Note: the PDK is modified. The flow below ran on ASAP7 with modified .lib files, in which the cells' delays, pin capacitances and power were randomly rescaled. The results are therefore not those of the original ASAP7. The other PDK files (.lef, .gds, wire RC) are unchanged.

==> src/rtl/tt_um_nibble_serial_sub8.sv <==
// tt_um_nibble_serial_sub8: sequential 8-bit subtractor D = A - B.
// Operands arrive one nibble pair per in_valid strobe, low nibble first.
// A single 4-bit prefix-carry subtract slice is reused for both halves,
// and a registered borrow carries the low-half result into the high half.
// Optional feature macro: SUB_SIGNED_OVF_EN (signed overflow flag on uio_out[5]).
//
// Handshake: in_valid (uio_in[0]) is a per-edge strobe with no back-pressure;
// every rising edge with in_valid=1 consumes one nibble pair. abort (uio_in[1])
// is sampled on the same edge and wins over in_valid.
module tt_um_nibble_serial_sub8 (
  input  logic       clk,
  input  logic       rst_n,
  input  logic       ena,
  input  logic [7:0] ui_in,
  input  logic [7:0] uio_in,
  output logic [7:0] uo_out,
  output logic [7:0] uio_out,
  output logic [7:0] uio_oe
);

  typedef enum logic [1:0] {
    S_LO   = 2'd0,
    S_HI   = 2'd1,
    S_DONE = 2'd2
  } state_t;

  state_t     r_state;
  state_t     w_state_nxt;
  logic [3:0] r_lo_stage;
  logic       r_borrow;
  logic [7:0] r_result;
  logic       r_borrow_out;
  logic       r_ovf;

  logic [3:0] w_nib_a;
  logic [3:0] w_nib_b;
  logic       w_valid;
  logic       w_abort;
  logic       w_bin;
  logic [4:0] w_sub;
  logic [3:0] w_d;
  logic       w_bout;
  logic       w_unused;

  // 4-bit subtract a - b - bin as a + ~b + ~bin through a two-level prefix
  // carry network; returns {borrow_out, difference}.
  function automatic logic [4:0] nib_sub(input logic [3:0] a,
                                         input logic [3:0] b,
                                         input logic       bin);
    logic [3:0] bn;
    logic [3:0] g;
    logic [3:0] p;
    logic       c0, c1, c2, c3, c4;
    logic       g10, p10, g32, p32;
    bn  = ~b;
    g   = a & bn;
    p   = a ^ bn;
    c0  = ~bin;
    g10 = g[1] | (p[1] & g[0]);
    p10 = p[1] & p[0];
    g32 = g[3] | (p[3] & g[2]);
    p32 = p[3] & p[2];
    c1  = g[0] | (p[0] & c0);
    c2  = g10 | (p10 & c0);
    c3  = g[2] | (p[2] & c2);
    c4  = g32 | (p32 & c2);
    return {~c4, p ^ {c3, c2, c1, c0}};
  endfunction

  assign w_nib_a  = ui_in[3:0];
  assign w_nib_b  = ui_in[7:4];
  assign w_valid  = uio_in[0];
  assign w_abort  = uio_in[1];
  // Only the high half consumes the stored borrow; the low half starts clean.
  assign w_bin    = (r_state == S_HI) ? r_borrow : 1'b0;
  assign w_sub    = nib_sub(w_nib_a, w_nib_b, w_bin);
  assign w_d      = w_sub[3:0];
  assign w_bout   = w_sub[4];
  assign w_unused = &{1'b0, ena, uio_in[7:2]};

  // State register.
  always_ff @(posedge clk or negedge rst_n) begin
    if (!rst_n) begin
      r_state <= S_LO;
    end else begin
      r_state <= w_state_nxt;
    end
  end

  // Next state: abort returns to S_LO; in S_DONE a strobe starts a new operation.
  always_comb begin
    w_state_nxt = r_state;
    if (w_abort) begin
      w_state_nxt = S_LO;
    end else if (w_valid) begin
      case (r_state)
        S_LO:    w_state_nxt = S_HI;
        S_HI:    w_state_nxt = S_DONE;
        S_DONE:  w_state_nxt = S_HI;
        default: w_state_nxt = S_LO;
      endcase
    end
  end

  // Datapath: stage the low half, commit the full byte on the high half.
  always_ff @(posedge clk or negedge rst_n) begin
    if (!rst_n) begin
      r_lo_stage   <= 4'h0;
      r_borrow     <= 1'b0;
      r_result     <= 8'h00;
      r_borrow_out <= 1'b0;
    end else if (w_abort) begin
      r_borrow <= 1'b0;
    end else if (w_valid) begin
      if (r_state == S_HI) begin
        r_result     <= {w_d, r_lo_stage};
        r_borrow_out <= w_bout;
      end else begin
        r_lo_stage <= w_d;
        r_borrow   <= w_bout;
      end
    end
  end

`ifdef SUB_SIGNED_OVF_EN
  // Signed overflow: operands of different sign and result sign differs from A.
  always_ff @(posedge clk or negedge rst_n) begin
    if (!rst_n) begin
      r_ovf <= 1'b0;
    end else if (!w_abort && w_valid && (r_state == S_HI)) begin
      r_ovf <= (w_nib_a[3] ^ w_nib_b[3]) & (w_nib_a[3] ^ w_d[3]);
    end
  end
`else
  assign r_ovf = 1'b0;
`endif

  assign uo_out  = r_result;
  assign uio_out = {2'b00, r_ovf, (r_state == S_HI), r_borrow_out,
                    (r_state == S_DONE), 2'b00};
  assign uio_oe  = 8'h3C;

endmodule
==> config.mk <==
export PLATFORM = asap7
export DESIGN_NAME = tt_um_nibble_serial_sub8
export DESIGN_NICKNAME = d
export VERILOG_FILES = /design/src/rtl/tt_um_nibble_serial_sub8.sv
export SDC_FILE = /design/constraint.sdc
export NUM_CORES = 1
export LEC_CHECK = 0
export BC_NLDM_LIB_FILES = /design/modified/asap7sc7p5t_AO_RVT_FF_nldm_211120.lib /design/modified/asap7sc7p5t_INVBUF_RVT_FF_nldm_220122.lib /design/modified/asap7sc7p5t_OA_RVT_FF_nldm_211120.lib /design/modified/asap7sc7p5t_SIMPLE_RVT_FF_nldm_211120.lib /design/modified/asap7sc7p5t_SEQ_RVT_FF_nldm_220123.lib
export CAP_MARGIN = 40
export CORE_UTILIZATION = 50
export CORNER = BC
export CTS_BUF_LIST = BUFx8_ASAP7_75t_R
export DETAILED_ROUTE_END_ITERATION = 16
export DONT_BUFFER_PORTS = 1
export PLACE_DENSITY_LB_ADDON = 0.08
export SLEW_MARGIN = 20
export SYNTH_ARGS = -nofsm -noshare
export SYNTH_HDL_FRONTEND = slang
export SYNTH_SLANG_ARGS = --single-unit
==> constraint.sdc <==
# times in ps, capacitances in fF
create_clock -name clk -period 160 [get_ports clk]
set_clock_uncertainty 5 [all_clocks]
set_input_delay 8 -clock clk [delete_from_list [all_inputs] [get_ports clk]]
set_output_delay 8 -clock clk [all_outputs]
set_load 5 [all_outputs]
==> asap7_excerpts/config.mk <==
# From asap7/config.mk (excerpt)
# The design's config.mk overrides what is set with ?=.
export DONT_USE_CELLS          = *x1p*_ASAP7* *xp*_ASAP7*
export DONT_USE_CELLS          += SDF* ICG*
export PLACE_DENSITY ?= 0.60
export MIN_ROUTING_LAYER       ?= M2
export MIN_CLK_ROUTING_LAYER   ?= M4
export MAX_ROUTING_LAYER       ?= M7
==> asap7_excerpts/tech.lef <==
# From asap7/lef/asap7_tech_1x_201209.lef (excerpt)
LAYER M2
  TYPE ROUTING ;
  DIRECTION HORIZONTAL ;
  WIDTH 0.018 ;
  PITCH 0.045 0.036 ;
END M2
LAYER M3
  TYPE ROUTING ;
  DIRECTION VERTICAL ;
  PITCH 0.036 ;
  WIDTH 0.018 ;
END M3
LAYER M4
  TYPE ROUTING ;
  DIRECTION HORIZONTAL ;
  PITCH 0.048 ;
  WIDTH 0.024 ;
END M4
LAYER M5
  TYPE ROUTING ;
  DIRECTION VERTICAL ;
  PITCH 0.048 ;
  WIDTH 0.024 ;
END M5
LAYER M6
  TYPE ROUTING ;
  DIRECTION HORIZONTAL ;
  PITCH 0.064 ;
  WIDTH 0.032 ;
END M6
LAYER M7
  TYPE ROUTING ;
  DIRECTION VERTICAL ;
  PITCH 0.064 ;
  WIDTH 0.032 ;
  TYPE ROUTING ;
  DIRECTION VERTICAL ;
END M7
# From asap7/lef/asap7sc7p5t_28_R_1x_220121a.lef (excerpt)
SITE asap7sc7p5t
  CLASS CORE ;
  SIZE 0.054 BY 0.270 ;
END asap7sc7p5t
==> asap7_excerpts/setRC.tcl <==
# From asap7/setRC.tcl (excerpt)
# kohm/um and fF/um, for estimates until the routed wires are extracted.
set_layer_rc -layer M2 -resistance 4.62311E-02 -capacitance 1.84542E-01
set_layer_rc -layer M3 -resistance 3.63251E-02 -capacitance 1.53955E-01
set_layer_rc -layer M4 -resistance 2.03083E-02 -capacitance 1.89434E-01
set_layer_rc -layer M5 -resistance 1.93005E-02 -capacitance 1.71593E-01
set_layer_rc -layer M6 -resistance 1.18619E-02 -capacitance 1.76146E-01
set_layer_rc -layer M7 -resistance 1.25311E-02 -capacitance 1.47030E-01
set_wire_rc -signal -resistance 3.23151E-02 -capacitance 1.73323E-01
set_wire_rc -clock -resistance 5.13971E-02 -capacitance 1.44549E-01
==> asap7_excerpts/modified/cells.lib <==
/* modified .lib: these are not the original PDK's values */
/* An excerpt, not the whole library; the values are the modified ones that the flow read. It holds,
   for a selection of cell families, the type with the most instances after synthesis (run 1). Some
   cells of the worst setup path after layout (run 1) are included. Some of that path's arcs have
   their delay table, with only the index points near the path's slews and loads. Where several
   tables fit an arc's edges, the slowest sets its delay; tables that set no delay on this path are
   left out. The other tables are samples, cut to their first index points. Units and nominal
   conditions, the same in each file, are given once. Everything else is left out. */
/* /design/modified/asap7sc7p5t_AO_RVT_FF_nldm_211120.lib (modified) */
library (asap7sc7p5t_AO_RVT_FF_nldm_211120) {
  delay_model : table_lookup;
  capacitive_load_unit (1,ff);
  leakage_power_unit : "1pW";
  time_unit : "1ps";
  voltage_unit : "1V";
  input_threshold_pct_fall : 50;
  input_threshold_pct_rise : 50;
  nom_voltage : 0.77;
  output_threshold_pct_fall : 50;
  output_threshold_pct_rise : 50;
  slew_lower_threshold_pct_fall : 10;
  slew_lower_threshold_pct_rise : 10;
  slew_upper_threshold_pct_fall : 90;
  slew_upper_threshold_pct_rise : 90;
  lu_table_template (delay_template_7x7_x1) {
    variable_1 : input_net_transition;
    variable_2 : total_output_net_capacitance;
  }
  cell (AO21x1_ASAP7_75t_R) {
    area : 0.08748;
    leakage_power () {
      value : 70.533;
    }
    pin (Y) {
      direction : output;
      function : "(A1 * A2) + (B)";
      max_capacitance : 46.08;
      timing () {
        related_pin : "B";
        timing_sense : positive_unate;
        timing_type : combinational;
        when : "(!A1 * A2)";
        cell_rise (delay_template_7x7_x1) {
          index_1 ("5, 10");
          index_2 ("0.72, 1.44");
          values ( \
            "10.343, 12.4777", \
            "11.8318, 13.9384" \
          );
        }
      }
    }
    pin (A1) {
      direction : input;
      capacitance : 0.489806;
      rise_capacitance : 0.489806;
      fall_capacitance : 0.483162;
    }
    pin (A2) {
      direction : input;
      capacitance : 0.500997;
      rise_capacitance : 0.500997;
      fall_capacitance : 0.500861;
    }
    pin (B) {
      direction : input;
      capacitance : 0.501226;
      rise_capacitance : 0.495186;
      fall_capacitance : 0.501226;
    }
  }
}
/* /design/modified/asap7sc7p5t_INVBUF_RVT_FF_nldm_220122.lib (modified) */
library (asap7sc7p5t_INVBUF_RVT_FF_nldm_211120) {
  lu_table_template (delay_template_7x7_x1) {
    variable_1 : input_net_transition;
    variable_2 : total_output_net_capacitance;
  }
  power_lut_template (power_template_7x7_x1) {
    variable_1 : input_transition_time;
    variable_2 : total_output_net_capacitance;
  }
  cell (BUFx2_ASAP7_75t_R) {
    area : 0.0729;
    leakage_power () {
      value : 66.1037;
    }
    pin (Y) {
      direction : output;
      function : "A";
      max_capacitance : 92.16;
      timing () {
        related_pin : "A";
        timing_sense : positive_unate;
        timing_type : combinational;
        cell_rise (delay_template_7x7_x1) {
          index_1 ("5, 10");
          index_2 ("1.44, 2.88");
          values ( \
            "11.9347, 14.0856", \
            "13.3688, 15.5142" \
          );
        }
      }
      internal_power () {
        related_pin : "A";
        rise_power (power_template_7x7_x1) {
          index_1 ("5, 10, 20");
          index_2 ("1.44, 2.88, 5.76");
          values ( \
            "0.193764, 0.202607, 0.211992", \
            "0.187964, 0.195664, 0.204598", \
            "0.18304, 0.188419, 0.193205" \
          );
        }
      }
    }
    pin (A) {
      direction : input;
      capacitance : 0.496256;
      rise_capacitance : 0.496256;
      fall_capacitance : 0.495967;
    }
  }
  cell (INVx1_ASAP7_75t_R) {
    area : 0.04374;
    leakage_power () {
      value : 24.4622;
    }
    pin (Y) {
      direction : output;
      function : "!A";
      max_capacitance : 46.08;
      timing () {
        related_pin : "A";
        timing_sense : negative_unate;
        timing_type : combinational;
        cell_fall (delay_template_7x7_x1) {
          index_1 ("5, 10, 20");
          index_2 ("0.72, 1.44");
          values ( \
            "3.89565, 5.2944", \
            "4.90566, 6.58747", \
            "6.17636, 8.43297" \
          );
        }
      }
    }
    pin (A) {
      direction : input;
      capacitance : 0.676879;
      rise_capacitance : 0.676841;
      fall_capacitance : 0.676879;
    }
  }
}
/* /design/modified/asap7sc7p5t_OA_RVT_FF_nldm_211120.lib (modified) */
library (asap7sc7p5t_OA_RVT_FF_nldm_211120) {
  lu_table_template (delay_template_7x7_x1) {
    variable_1 : input_net_transition;
    variable_2 : total_output_net_capacitance;
  }
  power_lut_template (power_template_7x7_x1) {
    variable_1 : input_transition_time;
    variable_2 : total_output_net_capacitance;
  }
  cell (OA21x2_ASAP7_75t_R) {
    area : 0.10206;
    leakage_power () {
      value : 87.6108;
    }
    pin (Y) {
      direction : output;
      function : "(A1 * B) + (A2 * B)";
      max_capacitance : 92.16;
      timing () {
        related_pin : "A1";
        timing_sense : positive_unate;
        timing_type : combinational;
        cell_rise (delay_template_7x7_x1) {
          index_1 ("5, 10, 20");
          index_2 ("1.44, 2.88, 5.76");
          values ( \
            "12.7819, 14.85, 18.3924", \
            "13.9762, 16.0448, 19.5845", \
            "16.2661, 18.3134, 21.8459" \
          );
        }
      }
      internal_power () {
        related_pin : "B";
        when : "(!A1 * A2)";
        rise_power (power_template_7x7_x1) {
          index_1 ("5, 10, 20");
          index_2 ("1.44, 2.88");
          values ( \
            "0.192357, 0.201259", \
            "0.18713, 0.195441", \
            "0.182917, 0.188864" \
          );
        }
      }
    }
    pin (A1) {
      direction : input;
      capacitance : 0.587439;
      rise_capacitance : 0.579614;
      fall_capacitance : 0.587439;
    }
    pin (A2) {
      direction : input;
      capacitance : 0.616065;
      rise_capacitance : 0.616065;
      fall_capacitance : 0.616;
    }
    pin (B) {
      direction : input;
      capacitance : 0.604505;
      rise_capacitance : 0.604505;
      fall_capacitance : 0.597789;
    }
  }
}
/* /design/modified/asap7sc7p5t_SIMPLE_RVT_FF_nldm_211120.lib (modified) */
library (asap7sc7p5t_SIMPLE_RVT_FF_nldm_250407) {
  lu_table_template (delay_template_7x7) {
    variable_1 : input_net_transition;
    variable_2 : total_output_net_capacitance;
  }
  cell (AND2x2_ASAP7_75t_R) {
    area : 0.08748;
    cell_leakage_power : 110.581;
    leakage_power () {
      value : 110.581;
    }
    pin (Y) {
      direction : output;
      function : "(A * B)";
      max_capacitance : 92.16;
      timing () {
        related_pin : "B";
        timing_sense : positive_unate;
        timing_type : combinational;
        cell_rise (delay_template_7x7) {
          index_1 ("5, 10");
          index_2 ("1.44, 2.88");
          values ( \
            "11.6421, 13.6512", \
            "12.8059, 14.8063" \
          );
        }
      }
    }
    pin (A) {
      direction : input;
      capacitance : 0.463732;
      rise_capacitance : 0.463732;
      fall_capacitance : 0.454474;
    }
    pin (B) {
      direction : input;
      capacitance : 0.473149;
      rise_capacitance : 0.472434;
      fall_capacitance : 0.473149;
    }
  }
  cell (FAx1_ASAP7_75t_R) {
    area : 0.20412;
    cell_leakage_power : 161.427;
    leakage_power () {
      value : 161.427;
    }
    pin (CON) {
      direction : output;
      function : "(!A * !B) + (!A * !CI) + (!B * !CI)";
      max_capacitance : 46.08;
      timing () {
        related_pin : "CI";
        timing_sense : negative_unate;
        timing_type : combinational;
        when : "(!A * B)";
        cell_rise (delay_template_7x7) {
          index_1 ("5, 10");
          index_2 ("0.72, 1.44, 2.88");
          values ( \
            "8.48912, 10.9349, 15.7048", \
            "9.38713, 11.8487, 16.6529" \
          );
        }
      }
    }
    pin (SN) {
      direction : output;
      function : "(A * B * !CI) + (A * !B * CI) + (!A * B * CI) + (!A * !B * !CI)";
      max_capacitance : 46.08;
    }
    pin (A) {
      direction : input;
      capacitance : 1.61419;
      rise_capacitance : 1.61419;
      fall_capacitance : 1.61271;
    }
    pin (B) {
      direction : input;
      capacitance : 1.77116;
      rise_capacitance : 1.76858;
      fall_capacitance : 1.77116;
    }
    pin (CI) {
      direction : input;
      capacitance : 1.30452;
      rise_capacitance : 1.30274;
      fall_capacitance : 1.30452;
    }
  }
  cell (NAND2x1_ASAP7_75t_R) {
    area : 0.08748;
    cell_leakage_power : 61.3392;
    leakage_power () {
      value : 61.3392;
    }
    pin (Y) {
      direction : output;
      function : "(!A) + (!B)";
      max_capacitance : 46.08;
      timing () {
        related_pin : "A";
        timing_sense : negative_unate;
        timing_type : combinational;
        cell_rise (delay_template_7x7) {
          index_1 ("5, 10");
          index_2 ("0.72, 1.44");
          values ( \
            "6.7468, 8.48876", \
            "8.17276, 9.92513" \
          );
        }
      }
    }
    pin (A) {
      direction : input;
      capacitance : 1.06819;
      rise_capacitance : 1.06819;
      fall_capacitance : 1.03486;
    }
    pin (B) {
      direction : input;
      capacitance : 1.06974;
      rise_capacitance : 1.06815;
      fall_capacitance : 1.06974;
    }
  }
  cell (NOR2x1_ASAP7_75t_R) {
    area : 0.08748;
    cell_leakage_power : 41.7443;
    leakage_power () {
      value : 41.7443;
    }
    pin (Y) {
      direction : output;
      function : "(!A * !B)";
      max_capacitance : 46.08;
      timing () {
        related_pin : "A";
        timing_sense : negative_unate;
        timing_type : combinational;
        cell_rise (delay_template_7x7) {
          index_1 ("5, 10");
          index_2 ("0.72, 1.44, 2.88");
          values ( \
            "6.58985, 8.42458, 12.0131", \
            "7.77353, 9.66682, 13.2732" \
          );
        }
      }
    }
    pin (A) {
      direction : input;
      capacitance : 1.18749;
      rise_capacitance : 1.1475;
      fall_capacitance : 1.18749;
    }
    pin (B) {
      direction : input;
      capacitance : 1.20357;
      rise_capacitance : 1.20357;
      fall_capacitance : 1.20143;
    }
  }
  cell (OR4x1_ASAP7_75t_R) {
    area : 0.10206;
    cell_leakage_power : 68.973;
    leakage_power () {
      value : 68.973;
    }
    pin (Y) {
      direction : output;
      function : "(A) + (B) + (C) + (D)";
      max_capacitance : 46.08;
      timing () {
        related_pin : "A";
        timing_sense : positive_unate;
        timing_type : combinational;
        cell_rise (delay_template_7x7) {
          index_1 ("5, 10, 20");
          index_2 ("0.72, 1.44");
          values ( \
            "9.86772, 11.9051", \
            "11.2776, 13.3175", \
            "13.2212, 15.3017" \
          );
        }
      }
    }
    pin (A) {
      direction : input;
      capacitance : 0.729192;
      rise_capacitance : 0.729192;
      fall_capacitance : 0.727472;
    }
    pin (B) {
      direction : input;
      capacitance : 0.681146;
      rise_capacitance : 0.66838;
      fall_capacitance : 0.681146;
    }
    pin (C) {
      direction : input;
      capacitance : 0.679691;
      rise_capacitance : 0.665629;
      fall_capacitance : 0.679691;
    }
    pin (D) {
      direction : input;
      capacitance : 0.699792;
      rise_capacitance : 0.684504;
      fall_capacitance : 0.699792;
    }
  }
  cell (TIEHIx1_ASAP7_75t_R) {
    area : 0.04374;
    cell_leakage_power : 1.15025;
    leakage_power () {
      value : 1.15025;
    }
    pin (H) {
      direction : output;
      function : "1";
    }
  }
  cell (XNOR2x2_ASAP7_75t_R) {
    area : 0.16038;
    cell_leakage_power : 104.968;
    leakage_power () {
      value : 104.968;
    }
    pin (Y) {
      direction : output;
      function : "(A * B) + (!A * !B)";
      max_capacitance : 92.16;
      timing () {
        related_pin : "B";
        timing_sense : negative_unate;
        timing_type : combinational;
        when : "!A";
        cell_fall (delay_template_7x7) {
          index_1 ("5, 10, 20");
          index_2 ("1.44, 2.88");
          values ( \
            "19.648, 21.7238", \
            "20.6081, 22.6798", \
            "22.1363, 24.209" \
          );
        }
      }
    }
    pin (A) {
      direction : input;
      capacitance : 0.876614;
      rise_capacitance : 0.871422;
      fall_capacitance : 0.876614;
    }
    pin (B) {
      direction : input;
      capacitance : 0.821615;
      rise_capacitance : 0.821615;
      fall_capacitance : 0.743756;
    }
  }
}
/* /design/modified/asap7sc7p5t_SEQ_RVT_FF_nldm_220123.lib (modified) */
library (asap7sc7p5t_SEQ_RVT_FF_nldm_220123) {
  lu_table_template (delay_template_7x7) {
    variable_1 : input_net_transition;
    variable_2 : total_output_net_capacitance;
  }
  power_lut_template (passive_power_template_7x1) {
    variable_1 : input_transition_time;
  }
  cell (DFFASRHQNx1_ASAP7_75t_R) {
    area : 0.37908;
    leakage_power () {
      value : 181.137;
    }
    pin (QN) {
      direction : output;
      function : "IQN";
      max_capacitance : 46.08;
      timing () {
        related_pin : "CLK";
        timing_sense : non_unate;
        timing_type : rising_edge;
        cell_fall (delay_template_7x7) {
          index_1 ("5, 10");
          index_2 ("1.44, 2.88");
          values ( \
            "24.6688, 28.5215", \
            "25.6065, 29.4596" \
          );
        }
      }
    }
    pin (CLK) {
      direction : input;
      capacitance : 0.392459;
      rise_capacitance : 0.392459;
      fall_capacitance : 0.392307;
      internal_power () {
        when : "(!D * !RESETN * !SETN * !QN)";
        rise_power (passive_power_template_7x1) {
          index_1 ("5, 10, 20");
          values ( \
            "0.311085, 0.306584, 0.302224" \
          );
        }
      }
    }
    pin (D) {
      direction : input;
      capacitance : 0.486275;
      rise_capacitance : 0.486275;
      fall_capacitance : 0.483999;
    }
    pin (RESETN) {
      direction : input;
      capacitance : 0.626269;
      rise_capacitance : 0.626269;
      fall_capacitance : 0.624236;
    }
    pin (SETN) {
      direction : input;
      capacitance : 0.908279;
      rise_capacitance : 0.906446;
      fall_capacitance : 0.908279;
    }
    ff (IQN,IQNN) {
      clear : "!SETN";
      clocked_on : "CLK";
      next_state : "!D";
      preset : "!RESETN";
    }
  }
}
Results with the modified .lib:
# --- Yosys cells after proc, flatten, opt, wreduce, memory -nomap -nowiden ---
# Index checks and enable logic that the tools add are counted.
totals:
  ff_bits: 16
  elab_cells: 43
  output_inout_bits: 24
  input_bits: 19
classes:
  n_bitwise: 22
  reduce_logical: 6
  eq_ne: 3
  mux: 7
op_table:
  columns: ["op", "n"]
  rows:
  - ["$and 1x1->1", 8]
  - ["$xor 4x4->4", 2]
  - ["$or 1x1->1", 6]
  - ["$reduce_and 3->1", 2]
  - ["$and 4x4->4", 1]
  - ["$mux 1", 4]
  - ["$mux 2", 2]
  - ["$not 1->1", 4]
  - ["$not 4->4", 1]
  - ["$pmux 2 s2", 1]
  - ["$eq 2x1->1 const B", 1]
  - ["$eq 2x2->1 const B", 1]
  - ["$logic_not 2->1", 1]
  - ["$ne 2x2->1 const B", 1]
  - ["$reduce_and 2->1", 1]
  - ["$reduce_bool 2->1", 1]
  - ["$reduce_or 2->1", 1]

# --- Logic depth before layout (Yosys ltp) ---
# Gate-level depths: netlist (run 1).
depth:
  depth_word: 11
  depth_mapped: 8
  mapped_depth_nobuf: 8

# --- Worst setup path before layout (run 1) ---
# OpenSTA, ideal clock, no wires.
synth_path:
  kind: "reg-to-reg"
  startpoint: "register r_state[0]"
  endpoint: "register r_result[5] (netlist: uo_out[5])"
  t_arrival_ps: 128.4
  path_stages_with_launch: 9
  setup_ps: 9.0
  n_path_buf: 0
  period_less_slack_ps: 142.4
  required_ps: 146.0
  setup_slack_ps: 17.6
  cell_sequence: "DFFASRHQNx1 > INVx2 > AND3x2 > INVx1 > FAx1 > XNOR2x2 > XNOR2x2 > AND2x2 > AO21x1"
synth_via:
  elab_chain_len: 6
  elab_cells_between_ends: 7
  classes_between: "eq/ne: 1; mux: 1; bitwise: 4; reduce/logical: 1"
synth_lines:
  columns: ["element", "line_no", "source"]
  rows:
  - ["start, declared", "27", "state_t r_state;"]
  - ["start signal, assigned", "86", "r_state <= w_state_nxt;"]
  - ["$eq 2x1->1 (*)", "75, 115", null]
  - ["$mux 1", "75", "assign w_bin = (r_state == S_HI) ? r_borrow : 1'b0;"]
  - ["$not 1->1", "58", "c0 = ~bin;"]
  - ["$and 1x1->1", "63", "c1 = g[0] | (p[0] & c0);"]
  - ["$or 1x1->1", "63", null]
  - ["$xor 4x4->4", "67", "return {~c4, p ^ {c3, c2, c1, c0}};"]
  - ["end signal, assigned", "116", "r_result <= {w_d, r_lo_stage};"]
  - ["end, declared", "31", "logic [7:0] r_result;"]
# Mark *: on every way between the ends. The rest lies on a longest branch, timed or not.
# A chain may end at the register's enable or synchronous reset.

# --- Worst setup path in the final report (run 1) ---
# Ends and elaborated chain as after synthesis.

# --- Cells and area after synthesis (run 1), for the excerpt's cell types ---
synth_cells_by_type:
  columns: ["lib_cell", "n", "total_area_um2"]
  rows:
  - ["INVx1", 17, 0.744]
  - ["DFFASRHQNx1", 16, 6.065]
  - ["BUFx2", 15, 1.094]
  - ["OA21x2", 10, 1.021]
  - ["NAND2x1", 10, 0.875]
  - ["XNOR2x2", 6, 0.962]
  - ["AND2x2", 5, 0.437]
  - ["AO21x1", 5, 0.437]
  - ["NOR2x1", 3, 0.262]
  - ["FAx1", 2, 0.408]
  - ["OR4x1", 1, 0.102]
  - ["TIEHIx1", 1, 0.044]
  - ["types not in the excerpt (14)", 19, 2.056]
  - ["total", 110, 14.507]

# --- Worst setup path after layout (run 1), arc by arc ---
# Loads are pin plus wire capacitance. Wire resistance can move a delay away from a plain table lookup.
layout_path_start:
  kind: "reg-to-reg"
  launch_clk_at_ps: 29.9
layout_path_arcs:
  columns: ["lib_cell", "pins", "edge_in_out", "wire_delay_in_ps", "in_slew_ps", "fanout", "output_load_fF", "cell_delay_ps", "t_out_ps"]
  rows:
  - ["DFFASRHQNx1", "CLK -> QN", "rise -> fall", 0.0, 8.6, 2, 2.12, 27.1, 56.9]
  - ["INVx2", "A -> Y", "fall -> rise", 0.2, 14.3, 5, 2.90, 8.0, 65.1]
  - ["AND3x2", "C -> Y", "rise -> rise", 0.3, 10.2, 3, 2.60, 19.0, 84.4]
  - ["INVx1", "A -> Y", "rise -> fall", 0.5, 11.4, 1, 1.42, 6.7, 91.6]
  - ["FAx1", "CI -> CON", "fall -> rise", 0.1, 8.3, 1, 0.91, 9.7, 101.4]
  - ["XNOR2x2", "B -> Y", "rise -> fall", 0.1, 16.5, 1, 0.85, 20.7, 122.2]
  - ["XNOR2x2", "B -> Y", "fall -> rise", 0.1, 5.6, 2, 1.34, 16.2, 138.4]
  - ["AND2x2", "B -> Y", "rise -> rise", 0.2, 6.9, 1, 0.57, 10.9, 149.5]
  - ["AO21x1", "B -> Y", "rise -> rise", 0.0, 5.2, 1, 0.56, 9.9, 159.5]
layout_capture:
  t_arrival_ps: 159.5
  required_ps: 177.0
  setup_slack_ps: 17.5

Results with the modified .lib:
==> impl_metrics.tcl, run 1 <==
set metrics [dict create \
    status "finished clean" \
    firstDrtPassIters 2 \
    route.detailed.wl_per_inst_um 1.29 \
    required_ps 177 \
    finalCritPeriodShare_pct 89.1 \
    start_util_pct 52.9 \
    max_stage_delay_ps 27 \
    vias 924 \
    cts-root-buf "BUFx8" \
    ys_warn_count 1 \
    overflow 0 \
    ys.flop_type "DFFASRHQNx1" \
    worst_ir_drop_vdd_uv 13900 \
    layout.nets 162 \
    post_cts_resized 0 \
    cpMostUsedCell "XNOR2x2" \
    cts_tree "done" \
    grt_pass1_wl_um 398 \
    post-synth-top-area-cell "DFFASRHQNx1" \
    path_class "reg2reg" \
    ant_nets 0 \
    numCtsBuffers 3 \
    pwr-share-clk_pct 25.8 \
    comb_power_share_pct 36.7 \
    r2r-end "uo_out[5]" \
    power_leakage_uw 0.00709 \
    ys_ff_latch 16 \
    synth_cell_type_count 26 \
    cp-start-kind "flip-flop" \
    hold_viol 0 \
    coreArea_um2 27.4 \
    fin_crit_ps 142 \
    placementRows 19 \
    num_antenna_cells 0 \
    grt_setup_unrepaired "false" \
    track_usage_pct 5.93 \
    clock.fmax_mhz 7020 \
    wl_um 229 \
    yosysSeqAreaShare_pct 41.8 \
    finish.utilization_pct 63.3 \
    p_int_uw 349 \
    regToRegSetupSlack_ps 18 \
    r2r_cells 8 \
    place_congestion 0.491 \
    grt_max_degree 17 \
    critPathLaunch "r_state[0]" \
    critPathMaxFanout 5 \
    die_x_um 7.39 \
    port_buffers 0 \
    power_frac_seq_pct 37.5 \
    power_switching_uw 193 \
    reg2reg_from "r_state[0]" \
    worst_pin_slew_ps 43.0 \
    netlist_top_cells_count "INVx1 (17), DFFASRHQNx1 (16), BUFx2 (15)" \
    cp-endpoint "uo_out[5]" \
    max_cap_violations 0 \
    setup_violations 0 \
    die_area_um2 54.6 \
    path_clk_slew_ps 9 \
    clk_latency_ps 30 \
    clock-sinks 16 \
    drive_gt1_share_pct 35.7 \
    synthArstFlopShare_pct 100 \
    drt_iter0_drc 37 \
    fp.dieH_um 7.39 \
    power_density_mw_per_mm2 31200 \
    cp_cell_sequence "INVx2, AND3x2, INVx1, FAx1, XNOR2x2, XNOR2x2, AND2x2, AO21x1" \
    tns_ps 0 \
    syn_avg_cell_area_um2 0.132 \
    io_pins 43 \
    switching_share_pct 35.6 \
    worstPathArrival_ps 160 \
    syn_inst 110 \
    max_slew_margin_pct 86.6 \
    netlist.area_leader.share_pct 41.8 \
    slowest_stage "DFFASRHQNx1" \
    drv_slew 0 \
    dp_hpwl_um 182 \
    end_kind "flip-flop" \
    areaGrowthSynthToFinish_pct 19.7 \
    htreeDepth 1 \
    synth.most_common_cell "INVx1" \
    hold_path_class "in2reg" \
    drc 0 \
    via_per_inst 5.19 \
    synth_area_leaders "DFFASRHQNx1 (42%), BUFx2 (7.5%), OA21x2 (7.0%)" \
    synth_area_um2 14.5 \
    grt_pass1_vias 972 \
    clk_path_buf_depth 2 \
]
==> registers in the layout, summed over array words and instances (netlist names) <==
name and cells:
r_borrow 1, r_borrow_out 1, r_lo_stage 4, r_state 2, uo_out 8
==> logic make-up after synthesis <==
kind of cell	after synthesis	synth area share, %
AOI/OAI and AO/OA	25	19.1
xor gates and xnor gates	6	6.63
adders and majority gates	2	2.81
buffers and inverters	38	16.0
DFF	16	41.8
other	2	0.603
and+or+nand+nor	21	13.1
==> timing repair <==
item	4_1_cts	5_1_grt
setup buffers	0	0
endpoints found under the hold margin	31	0
hold buffers	14	0
==> metrics by stage <==
stage          hold slack (ps)  power [uW]  worst slack (ps)  cells  instance area [um2]
6_report                 0.722         542              17.5    178                 17.4
5_1_grt                   1.21         560              13.7    178                 17.4
4_1_cts                  0.584         546              17.1    178                 17.4
3_5_place_dp             -6.91         392              17.7    160                 15.6
3_3_place_gp             -6.95         390              18.4    160                 15.6
2_1_floorplan            -7.31         388              17.6    137                 15.7
==> critical path: cells and delay by family (launching register included) <==
family | cells | cell delay (ps)
XOR/XNOR | 2 | 37
AO/OA/AOI/OAI | 1 | 10
flip-flops | 1 | 27
AND/OR/NAND/NOR | 2 | 30
buffers and inverters | 2 | 15
adder cells (fa/ha/maj) | 1 | 10
==> layer usage <==
layer / part of all wire, % / global-route usage [%] / wire length, um
M2: 35 / 11.8 / 80
M3: 42 / 11.1 / 96
M4: 17 / 3.67 / 39
M5: 5.2 / 2.85 / 12
M6: 0 / 0 / 0
M7: 0 / 0 / 0
==> worst min-delay path by stage <==
stage               startpoint             to  depth (start not counted)
global placement         rst_n      uo_out[3]                          0
detailed placement       rst_n      uo_out[3]                          0
finish               uio_in[0]  r_lo_stage[2]                          3
floorplan                rst_n       r_borrow                          0
global route         uio_in[0]  r_lo_stage[2]                          3
CTS                  uio_in[0]  r_lo_stage[0]                          3
==> final cells by class <==
type                       instances  area [um2]
fill                             158        10.1
clock buffer                       4       0.700
multi-input combinational         54        6.04
tap                               38        1.11
sequential                        16        6.07
timing repair buffer              16        1.20
inverter                          21       0.991
tie                               29        1.27
==> power by group through the flow <==
stage | Combinational (uW) | Clock [uW] | Sequential [uW]
finish | 199 | 140 | 203
global route | 209 | 147 | 205
CTS | 200 | 142 | 203
detailed placement | 186 | 0 | 205
global placement | 186 | 0 | 205
floorplan | 184 | 0 | 204
==> layout by cell type, fill, tap and decap left out, drive strengths merged <==
cell type  netlist  routed
AO221            1       1
FA               2       2
TIEHI            1      20
BUF             17      20
XNOR2            6       6
NOR2             3       3
AND2             5       5
NAND2           10      10
INV             21      21
TIELO            1       9
OA21            10      10
OR4              1       1
OAI22            1       1
DFFASRHQN       16      16
AO32             1       1
OA211            2       2
AND4             1       1
AOI22            3       3
AND3             1       1
AO21             6       6
AO22             1       1
Power figures use the tool's default switching activity.
==> inputs of run 2 (changes only) <==
Clock period 160 ps to 150 ps, I/O delays scaled along.
Results with the modified .lib:
==> impl_metrics.tcl, run 2 (synthesized netlist as in run 1, its figures left out) <==
set metrics [dict create \
    power_leakage_uw 0.00719 \
    ant_nets 0 \
    fp.dieH_um 7.39 \
    finalCritPeriodShare_pct 95.3 \
    grt_max_degree 17 \
    htreeDepth 1 \
    grt_pass1_wl_um 401 \
    end_kind "flip-flop" \
    io_pins 43 \
    clk_latency_ps 30 \
    tns_ps 0 \
    clock.fmax_mhz 7000 \
    hold_path_class "in2reg" \
    fill_cells 164 \
    track_usage_pct 6.10 \
    final_cells 180 \
    setup_violations 0 \
    status "finished clean" \
    overflow 0 \
    power_density_mw_per_mm2 33000 \
    regToRegSetupSlack_ps 7 \
    clk_path_buf_depth 2 \
    max_cap_violations 0 \
    port_buffers 0 \
    fin_crit_ps 143 \
    r2r-end "uo_out[5]" \
    hold_viol 0 \
    place_congestion 0.492 \
    die_area_um2 54.6 \
    grt_pass1_vias 985 \
    firstDrtPassIters 4 \
    path_class "reg2reg" \
    drt_iter0_drc 31 \
    place_inst 160 \
    required_ps 167 \
    cts-root-buf "BUFx8" \
    critPathLaunch "r_state[0]" \
    cts_tree "done" \
    layout.nets 164 \
    r2r_cells 8 \
    finish.utilization_pct 63.8 \
    worstPathArrival_ps 160 \
    placementRows 19 \
    wl_um 239 \
    path_clk_slew_ps 9 \
    die_x_um 7.39 \
    drc 0 \
    via_per_inst 5.08 \
    drv_slew 0 \
    areaGrowthSynthToFinish_pct 20.7 \
    cp-endpoint "uo_out[5]" \
    reg2reg_from "r_state[0]" \
    clock-sinks 16 \
    num_antenna_cells 0 \
    dp_hpwl_um 184 \
    worst_ir_drop_vdd_uv 14600 \
    numCtsBuffers 3 \
    max_slew_margin_pct 86.8 \
    coreArea_um2 27.4 \
    start_util_pct 52.9 \
    drive_gt1_share_pct 36.6 \
    final_cell_mix "TIEHIx1 (20), INVx1 (17), BUFx2 (16), DFFASRHQNx1 (16)" \
    route.detailed.wl_per_inst_um 1.33 \
    critPathMaxFanout 5 \
    cp-start-kind "flip-flop" \
    largest_reg_flops 8 \
    vias 914 \
    worst_pin_slew_ps 42.2 \
    final_common_cell "TIEHIx1" \
    grt_setup_unrepaired "false" \
]
run 2: cell types whose count changed in the layout (fill, tap and decap cells not counted):
cell   previous run  this run
BUFx2            14        16
run 2: layout make-up:
type,count,area [um2],share of cell area [%]
clock buffer,4,0.700,4.00
inverter,21,0.991,5.66
multi-input combinational,54,6.04,34.5
sequential,16,6.07,34.6
tap,38,1.11,6.33
tie,29,1.27,7.24
timing repair buffer,18,1.34,7.66
run 2: how the worst min path moves through the flow:
stage	end	startpoint	cells past startpoint	slack [ps]
floorplan	r_borrow	rst_n	0	-8
global placement	uo_out[3]	rst_n	0	-7
detailed placement	uo_out[3]	rst_n	0	-7
CTS	r_state[1]	uio_in[1]	3	1
global route	r_state[1]	uio_in[1]	3	2
finish	r_state[1]	uio_in[1]	3	2
run 2: where the power goes:
| group | total, uW | internal (uW) | switching (uW) | leakage (uW) |
|---|---|---|---|---|
| logic | 213 | 72.7 | 140 | 0.00495 |
| registers | 216 | 196 | 19.8 | 0.00177 |
| clock network | 149 | 103 | 46.2 | 0.000463 |
| total | 578 | 372 | 206 | 0.00719 |
run 2: critical path, cell delays in order (launching register included):
cell and delay, ps:
DFFASRHQNx1 27, INVx2 8, AND3x2 19, INVx1 7
FAx1 10, XNOR2x2 21, XNOR2x2 16, AND2x2 11
AO21x1 10
run 2: layer usage:
metal	up-vias	wire (um)	GRT usage [%]	part of all wire, %
M7	-	0	0	0
M6	0	0	0	0
M5	0	12	2.85	5.0
M4	13	40	4.15	17
M3	66	104	11.6	44
M2	474	81	11.7	34
M1	361	-	-	-
run 2: what timing repair did:
item                      CTS  global route
resized for setup           0             0
setup buffers               0             0
hold endpoints to repair   31             0
hold buffers               16             0
run 2: metrics by stage:
stage          worst slack (ps)  cell area [um2]  power, uW  hold slack, ps
3_5_place_dp               7.33             15.6        418           -7.41
5_1_grt                    2.71             17.5        597            1.52
3_3_place_gp               8.40             15.6        416           -7.45
4_1_cts                    6.83             17.5        581            1.10
6_report                   7.08             17.5        578            1.83
2_1_floorplan              7.60             15.7        414           -7.81
==> inputs of run 3 (changes only) <==
Settings changed: BUFFER_PORTS_ARGS set to -buffer_cell BUFx2_ASAP7_75t_R, CORE_UTILIZATION 50 to 51, DONT_BUFFER_PORTS 1 to unset.
Results with the modified .lib:
==> impl_metrics.tcl, run 3 (synthesized netlist as in run 1, its figures left out) <==
set metrics [dict create \
    status "finished clean" \
    route.detailed.wl_per_inst_um 1.23 \
    whs_path_depth 3 \
    clock.fmax_mhz 7020 \
    hold_viol 0 \
    final_common_cell "BUFx2" \
    overflow 0 \
    max_cap_violations 0 \
    worst_ir_drop_vdd_uv 15600 \
    preCtsSetupSlack_ps 7.23 \
    fin_crit_ps 142 \
    cpMostUsedCell "XNOR2x2" \
    drv_slew 0 \
    grt_max_degree 17 \
    place_congestion 0.482 \
    place_inst 182 \
    r2r_cells 8 \
    num_antenna_cells 0 \
    worst_pin_slew_ps 41.4 \
    numCtsBuffers 3 \
    path_clk_slew_ps 8 \
    power_density_mw_per_mm2 32400 \
    layout.nets 173 \
    cts_tree "done" \
    htreeDepth 1 \
    fill_cells 162 \
    clock-sinks 16 \
    required_ps 167 \
    placementRows 19 \
    dp_hpwl_um 191 \
    path_class "reg2reg" \
    firstDrtPassIters 2 \
    finalCritPeriodShare_pct 95.0 \
    cp_cell_sequence "INVx2, AND3x2, INVx1, FAx1, XNOR2x2, XNOR2x2, AND2x2, AO21x1" \
    tns_ps 0 \
    coreArea_um2 27.1 \
    multi_input_area_um2 6.04 \
    cp-start-kind "flip-flop" \
    drc 0 \
    setup_ws_ps 7.54 \
    grt_pass1_vias 952 \
    power_leakage_uw 0.00736 \
    fp.dieH_um 7.33 \
    wl_um 231 \
    vias 924 \
    hold_path_class "in2reg" \
    track_usage_pct 5.80 \
    port_buffers 22 \
    end_kind "flip-flop" \
    path_depth 8 \
    critPathMaxFanout 5 \
    largest_reg_flops 8 \
    worst-path-buf-inv 2 \
    finalPower_uw 582 \
    ant_nets 0 \
    areaGrowthSynthToFinish_pct 24.0 \
    clk_path_buf_depth 2 \
    via_per_inst 4.91 \
    post_cts_resized 0 \
    grt_setup_unrepaired "false" \
    slowest_stage "DFFASRHQNx1" \
    grt_pass1_wl_um 391 \
    clk_latency_ps 30 \
    die_area_um2 53.8 \
    regArea_um2 6.07 \
    start_util_pct 53.4 \
    final_cells 188 \
    drt_iter0_drc 26 \
    max_stage_delay_ps 27 \
    worstPathArrival_ps 159 \
    cp_top_family "XOR/XNOR gates" \
    die_x_um 7.33 \
    setup_violations 0 \
    final_cell_mix "BUFx2 (25), TIEHIx1 (20), INVx1 (17)" \
    drive_gt1_share_pct 40.0 \
    max_slew_margin_pct 87.1 \
    cts-root-buf "BUFx8" \
    io_pins 43 \
]
## run 3: changes by cell type in the layout (fill, tap and decap cells not counted), sizes merged
cell	before	now
BUF	22	30
## run 3: repair_timing
item                                   CTS  global route
endpoints found under the hold margin   18             0
setup buffers                            0             0
hold buffers                             3             0
## run 3: power breakdown
group | switching (uW) | internal, uW | total (uW)
Sequential | 19.5 | 196 | 216
Combinational | 149 | 97.1 | 246
Clock | 42.8 | 77.8 | 121
## run 3: worst reg2reg max path, delay by kind of cell (launching register included)
kind	cells	stage delay (ps)
xor+xnor	2	37
simple gates	2	30
flops	1	27
buf+inv	2	15
compound gates	1	10
fa+ha+maj	1	10
## run 3: worst paths after layout
check / start / end / slack, ps
max: r_state[0] / uo_out[5] / 8
min: uio_in[0] / r_state[0] / 2
max reg2reg: r_state[0] / uo_out[5] / 8
min reg2reg: r_lo_stage[0] / uo_out[0] / 27
max in group asynchronous: rst_n / r_state[1] / 128
min in group asynchronous: rst_n / uo_out[3] / 4
## run 3: stage by stage
step | instance area (um2) | hold slack [ps] | utilization (%)
6_report | 18.0 | 2.14 | 66.3
2_1_floorplan | 15.7 | -7.81 | -
4_1_cts | 18.0 | 2.33 | 66.3
3_3_place_gp | 17.2 | 14.0 | 63.5
5_1_grt | 18.0 | 2.61 | 66.3
3_5_place_dp | 17.2 | 14.0 | 63.5
## run 3: per-layer routing
metal	part of all wire, %	track usage, %	wire length [um]	vias to the layer above
M1	-	-	-	379
M2	38	12.4	88	482
M3	44	10.5	102	43
M4	10	2.74	23	20
M5	7.4	3.21	17	0
M6	0	0	0	0
M7	0	0	0	-
## run 3: layout make-up
type                            instances  area share (%)
Multi-Input combinational cell         54            33.5
Clock buffer                            3            2.92
Sequential cell                        16            33.7
Inverter                               21            5.51
Tap cell                               38            6.16
Timing Repair Buffer                   27            11.1
Tie cell                               29            7.05
